--- config.mk ---
export PLATFORM = asap7
export DESIGN_NAME = uart_tx
export DESIGN_NICKNAME = d
export VERILOG_FILES = /design/src/rtl/uart_pkg.sv /design/src/rtl/uart_baud_tick.sv /design/src/rtl/uart_tx.sv
export SDC_FILE = /design/constraint.sdc
export NUM_CORES = 1
export LEC_CHECK = 0
export BUFFER_PORTS_ARGS = -buffer_cell BUFx2_ASAP7_75t_R
export CAP_MARGIN = 20
export CORE_UTILIZATION = 30
export CORNER = BC
export DETAILED_ROUTE_END_ITERATION = 10
export PLACE_DENSITY = 0.48
export RECOVER_POWER = 50
export SLEW_MARGIN = 10
export SYNTH_ARGS = -nofsm -noshare
export SYNTH_HDL_FRONTEND = slang
export SYNTH_HIERARCHICAL = 1
export SYNTH_MINIMUM_KEEP_SIZE = 0
export SYNTH_SLANG_ARGS = --single-unit
export TNS_END_PERCENT = 1
--- constraint.sdc ---
# times in ps, capacitances in fF
create_clock -name clk -period 300 [get_ports clk]
set_clock_uncertainty 20 [all_clocks]
set_input_delay 15 -clock clk [delete_from_list [all_inputs] [get_ports clk]]
set_output_delay 15 -clock clk [all_outputs]
set_load 2 [all_outputs]
--- src/rtl/uart_pkg.sv ---
// uart_pkg: shared UART frame constants, state encoding and parity helper.
package uart_pkg;
  localparam int DATA_BITS            = 8;
  localparam int FRAME_BITS           = 11;
  localparam int DEFAULT_CLKS_PER_BIT = 16;
  typedef enum logic [2:0] {IDLE, START, DATA, PARITY, STOP} uart_state_e;
  function automatic logic even_parity(input logic [DATA_BITS-1:0] d);
    return ^d;
  endfunction
endpackage

--- src/rtl/uart_baud_tick.sv ---
// uart_baud_tick: counts 0..CLKS_PER_BIT-1 and flags the last cycle of each bit.
module uart_baud_tick #(
  parameter int CLKS_PER_BIT = 16
) (
  input  logic clk,
  input  logic rst_n,
  input  logic restart,
  output logic bit_end
);
  localparam int W = (CLKS_PER_BIT > 1) ? $clog2(CLKS_PER_BIT) : 1;
  logic [W-1:0] cnt_q, cnt_d;
  assign bit_end = cnt_q == W'(CLKS_PER_BIT - 1);
  always_comb cnt_d = (restart || bit_end) ? '0 : cnt_q + 1'b1;
  always_ff @(posedge clk or negedge rst_n)
    if (!rst_n) cnt_q <= '0;
    else        cnt_q <= cnt_d;
endmodule

--- src/rtl/uart_tx.sv ---
// uart_tx: 8E1 UART transmitter with a valid/ready byte input and registered line output.
// Define UART_TX_TWO_STOP_EN to send two stop bits (12-bit frame).
module uart_tx
  import uart_pkg::*;
#(
  parameter int CLKS_PER_BIT = DEFAULT_CLKS_PER_BIT
) (
  input  logic                 clk,
  input  logic                 rst_n,
  input  logic [DATA_BITS-1:0] tx_data,
  input  logic                 tx_valid,
  output logic                 tx_ready,
  output logic                 tx,
  output logic                 tx_busy,
  output logic                 tx_done
);
`ifdef UART_TX_TWO_STOP_EN
  localparam int STOP_BITS = 2;
`else
  localparam int STOP_BITS = 1;
`endif
  uart_state_e          state_q, state_d;
  logic [DATA_BITS-1:0] shift_q, shift_d;
  logic [2:0]           idx_q, idx_d;
  logic                 par_q, par_d;
  logic                 tx_q, tx_d;
  logic                 bit_end;
  uart_baud_tick #(.CLKS_PER_BIT(CLKS_PER_BIT)) u_tick (
    .clk     (clk),
    .rst_n   (rst_n),
    .restart (state_q == IDLE),
    .bit_end (bit_end)
  );
  assign tx_ready = state_q == IDLE;
  assign tx_busy  = state_q != IDLE;
  assign tx       = tx_q;
  assign tx_done  = state_q == STOP && bit_end && idx_q == 3'(STOP_BITS - 1);
  always_comb begin
    state_d = state_q;
    shift_d = shift_q;
    idx_d   = idx_q;
    par_d   = par_q;
    unique case (state_q)
      IDLE: if (tx_valid) begin
        shift_d = tx_data;
        par_d   = even_parity(tx_data);
        idx_d   = '0;
        state_d = START;
      end
      START: if (bit_end) state_d = DATA;
      DATA: if (bit_end) begin
        shift_d = shift_q >> 1;
        idx_d   = idx_q + 1'b1;
        state_d = idx_q == 3'(DATA_BITS - 1) ? PARITY : DATA;
      end
      PARITY: if (bit_end) begin
        idx_d   = '0;
        state_d = STOP;
      end
      STOP: if (bit_end) begin
        idx_d   = tx_done ? 3'd0 : idx_q + 1'b1;
        state_d = tx_done ? IDLE : STOP;
      end
      default: state_d = IDLE;
    endcase
    // Line value is computed from the next state so tx leaves a flop aligned with the state.
    tx_d = state_d == START  ? 1'b0 :
           state_d == DATA   ? shift_d[0] :
           state_d == PARITY ? par_d : 1'b1;
  end
  always_ff @(posedge clk or negedge rst_n)
    if (!rst_n) begin
      state_q <= IDLE;
      shift_q <= '0;
      idx_q   <= '0;
      par_q   <= 1'b0;
      tx_q    <= 1'b1;
    end else begin
      state_q <= state_d;
      shift_q <= shift_d;
      idx_q   <= idx_d;
      par_q   <= par_d;
      tx_q    <= tx_d;
    end
endmodule

==> impl_results.md <==
* Status: finished clean
* Clk slew on worst S/H paths at 27 ps
* Avg Inst Size Synth at 0.148 sq um
* WL per Instance at 1.37 um
* Total iterations of the first detailed-routing run at 2
* Via/cell ratio at 5.36
* Worst Tran Pin Value at 76.4 ps
* VDD IR-drop max at 1.43 mV
* Dpl cell area at 20.7 sq um
* RD Place Congestion at 0.528
* CP Launch Type: flop
* Sink Count at 20
* CP Max Fanout at 8
* RSZ-0062 raised after global routing: no
* Final-stage net count at 180
* FF/Latch Area at 7.58 sq um
* Gr ovfl total at 0
* Total Routed Length at 306 um
* Post-synth top flop: DFFASRHQNx1
* HPWL after detailed placement at 230 um
* Iteration-0 DRC count of the detailed router at 13
* Post-DRT Antenna Nets at 0
* Leakage power at 12.3 nW
* Multi-input logic area at 8.82 sq um
* Share of layout cells above drive strength 1 at 0.425
* Max clock buf depth at 2
* Worst relative slew slack at 0.761
* Rows at 28
* Synthesis-to-finish area growth at 23.0%
* Setup TNS at 0 ps
* Yosys warns at 33
* Max Cap Violations at 0
* Reg2Reg Setup Slack at 38 ps
* Overall routing resource usage at 0.0414
* Setup Viol. Count Final at 0
* CP Class: flop to flop
* Ys async rst share at 1.00
* Die area at 94.6 sq um
* Unique masters post-synth at 31
* Largest net degree at the start of global routing at 21
* Min-delay worst type: primary input to async pin
* Die Y at 9.73 um
* PwrDens at 6280 nW/um^2
* Final Hold Violating Endpoints at 0
* DRC errors left at 0
* Sequential-to-total area share from yosys stat at 0.423
* Cells after synthesis at 121
* Fillers at 293
* Minimum clock period at 262 ps
* Core region area at 58.0 sq um
* Final Cycle Share at 0.873
* Die width at 9.73 um
* Starting Density at 0.309
* #FFs+latches synth at 20
* CTS tree: built
* Fmax at 3.82 GHz
* Fin area at 22.0 sq um
* Pins over their slew limit at 0
* Clock Latency Late Sink at 35 ps
* Root Buffer: BUFx2
* Post-synthesis cell area at 17.9 sq um
* Port bufs at 14
* Post-CTS sizing at 0
* Reg2reg path depth at 7
* Diode count at 0
* Worst setup EP type: flop
* Required @ worst endpoint at 302 ps
* # IOs at 15
* First-pass GRT wire length at 504 um
* CTS H-tree depth at 1
* Number of global-route vias before repair at 1152
* Num CTS Buffers at 3
* Worst Path Arrival at 264 ps
* Vias at 1196
[path summary, 6_finish.rpt]
| check | startpoint | to |
|---|---|---|
| setup / recovery | u_tick/cnt_q[0] | tx |
| hold / removal | rst_n | idx_q[1] |
| setup reg to reg | u_tick/cnt_q[0] | tx |
| hold reg to reg | shift_q[2] | shift_q[2] |
| max in group asynchronous | rst_n | tx |
| min in group clk | tx_data[6] | shift_q[6] |
[layout by cell type, fill, tap and decap left out, types with 5 or more instances in the layout]
master       count
INVx1           14
TIEHIx1         20
NOR2x1           5
NAND2x1          9
AOI21x1          8
OA211x2          8
BUFx2           33
DFFASRHQNx1     20
XNOR2x2          6
AND2x2           8
[routing by layer]
layer,routed length (um),part of all wire,GRT usage
M7,0,0,0
M6,0,0,0
M5,10,0.033,0.0163
M4,12,0.039,0.0139
M3,162,0.53,0.0838
M2,120,0.39,0.0869
[critical path, stage by stage, from the launching register on]
cell         delay [ps]
DFFASRHQNx1          62
OR3x2                33
NOR2x1               16
INVx1                15
OR4x1                43
OA211x2              32
NAND2x1              11
OA21x2               16
[cell type report]
type | count | share of cell area
Tap cell | 56 | 0.0741
Tie cell | 20 | 0.0397
Clock buffer | 3 | 0.00993
Multi-Input combinational cell | 79 | 0.400
Sequential cell | 20 | 0.344
Timing Repair Buffer | 30 | 0.0993
Inverter | 15 | 0.0324
[cell families after synthesis]
family	count (synthesis)	synth area share
flip-flops	20	0.423
AO/OA/AOI/OAI	33	0.225
XOR/XNOR	9	0.0806
buffers and inverters	20	0.0790
other	2	0.00489
AND/OR/NAND/NOR	37	0.187
[metrics by stage]
stage / cells / setup WS (ps) / utilization / hold slack (ps) / power [mW]
global route: 223 / 32.6 / 0.380 / 0.348 / 0.144
floorplan: 139 / 52.7 / - / -30.8 / 0.0853
finish: 223 / 38.0 / 0.380 / 0.107 / 0.138
CTS: 222 / 39.5 / 0.379 / 0.616 / 0.139
global placement: 205 / 47.6 / 0.358 / 6.40 / 0.0919
detailed placement: 205 / 44.6 / 0.358 / 6.62 / 0.0920
[sequential cells by signal, indices dropped and copies added (netlist names)]
signal / cells
u_tick/cnt_q: 4
shift_q: 8
state_q: 3
tx: 1
idx_q: 3
par_q: 1
[Yosys cell counts (3+ instances only)]
cell	instances	area share
XNOR2x2	6	0.054
BUFx6f	4	0.033
OR3x1	3	0.015
XOR2x2	3	0.027
AO21x1	3	0.015
AOI21x1	8	0.052
OA211x2	8	0.052
AND3x1	4	0.020
AND2x2	8	0.039
OA21x2	3	0.017
NOR2x1	5	0.024
NAND2x1	9	0.044
DFFASRHQNx1	20	0.42
INVx1	14	0.034
[what timing repair did]
| item | 4_1_cts | 5_1_grt |
|---|---|---|
| setup buffers | 0 | 0 |
| endpoints found under the hold margin | 29 | 1 |
| hold buffers | 14 | 1 |
| setup endpoints to repair | 0 | 0 |
[power by group]
group          switching (mW)  internal, mW
Clock                  0.0312        0.0137
Sequential                  0        0.0700
Combinational         0.00963        0.0137
(Power assumes the default switching activity.)
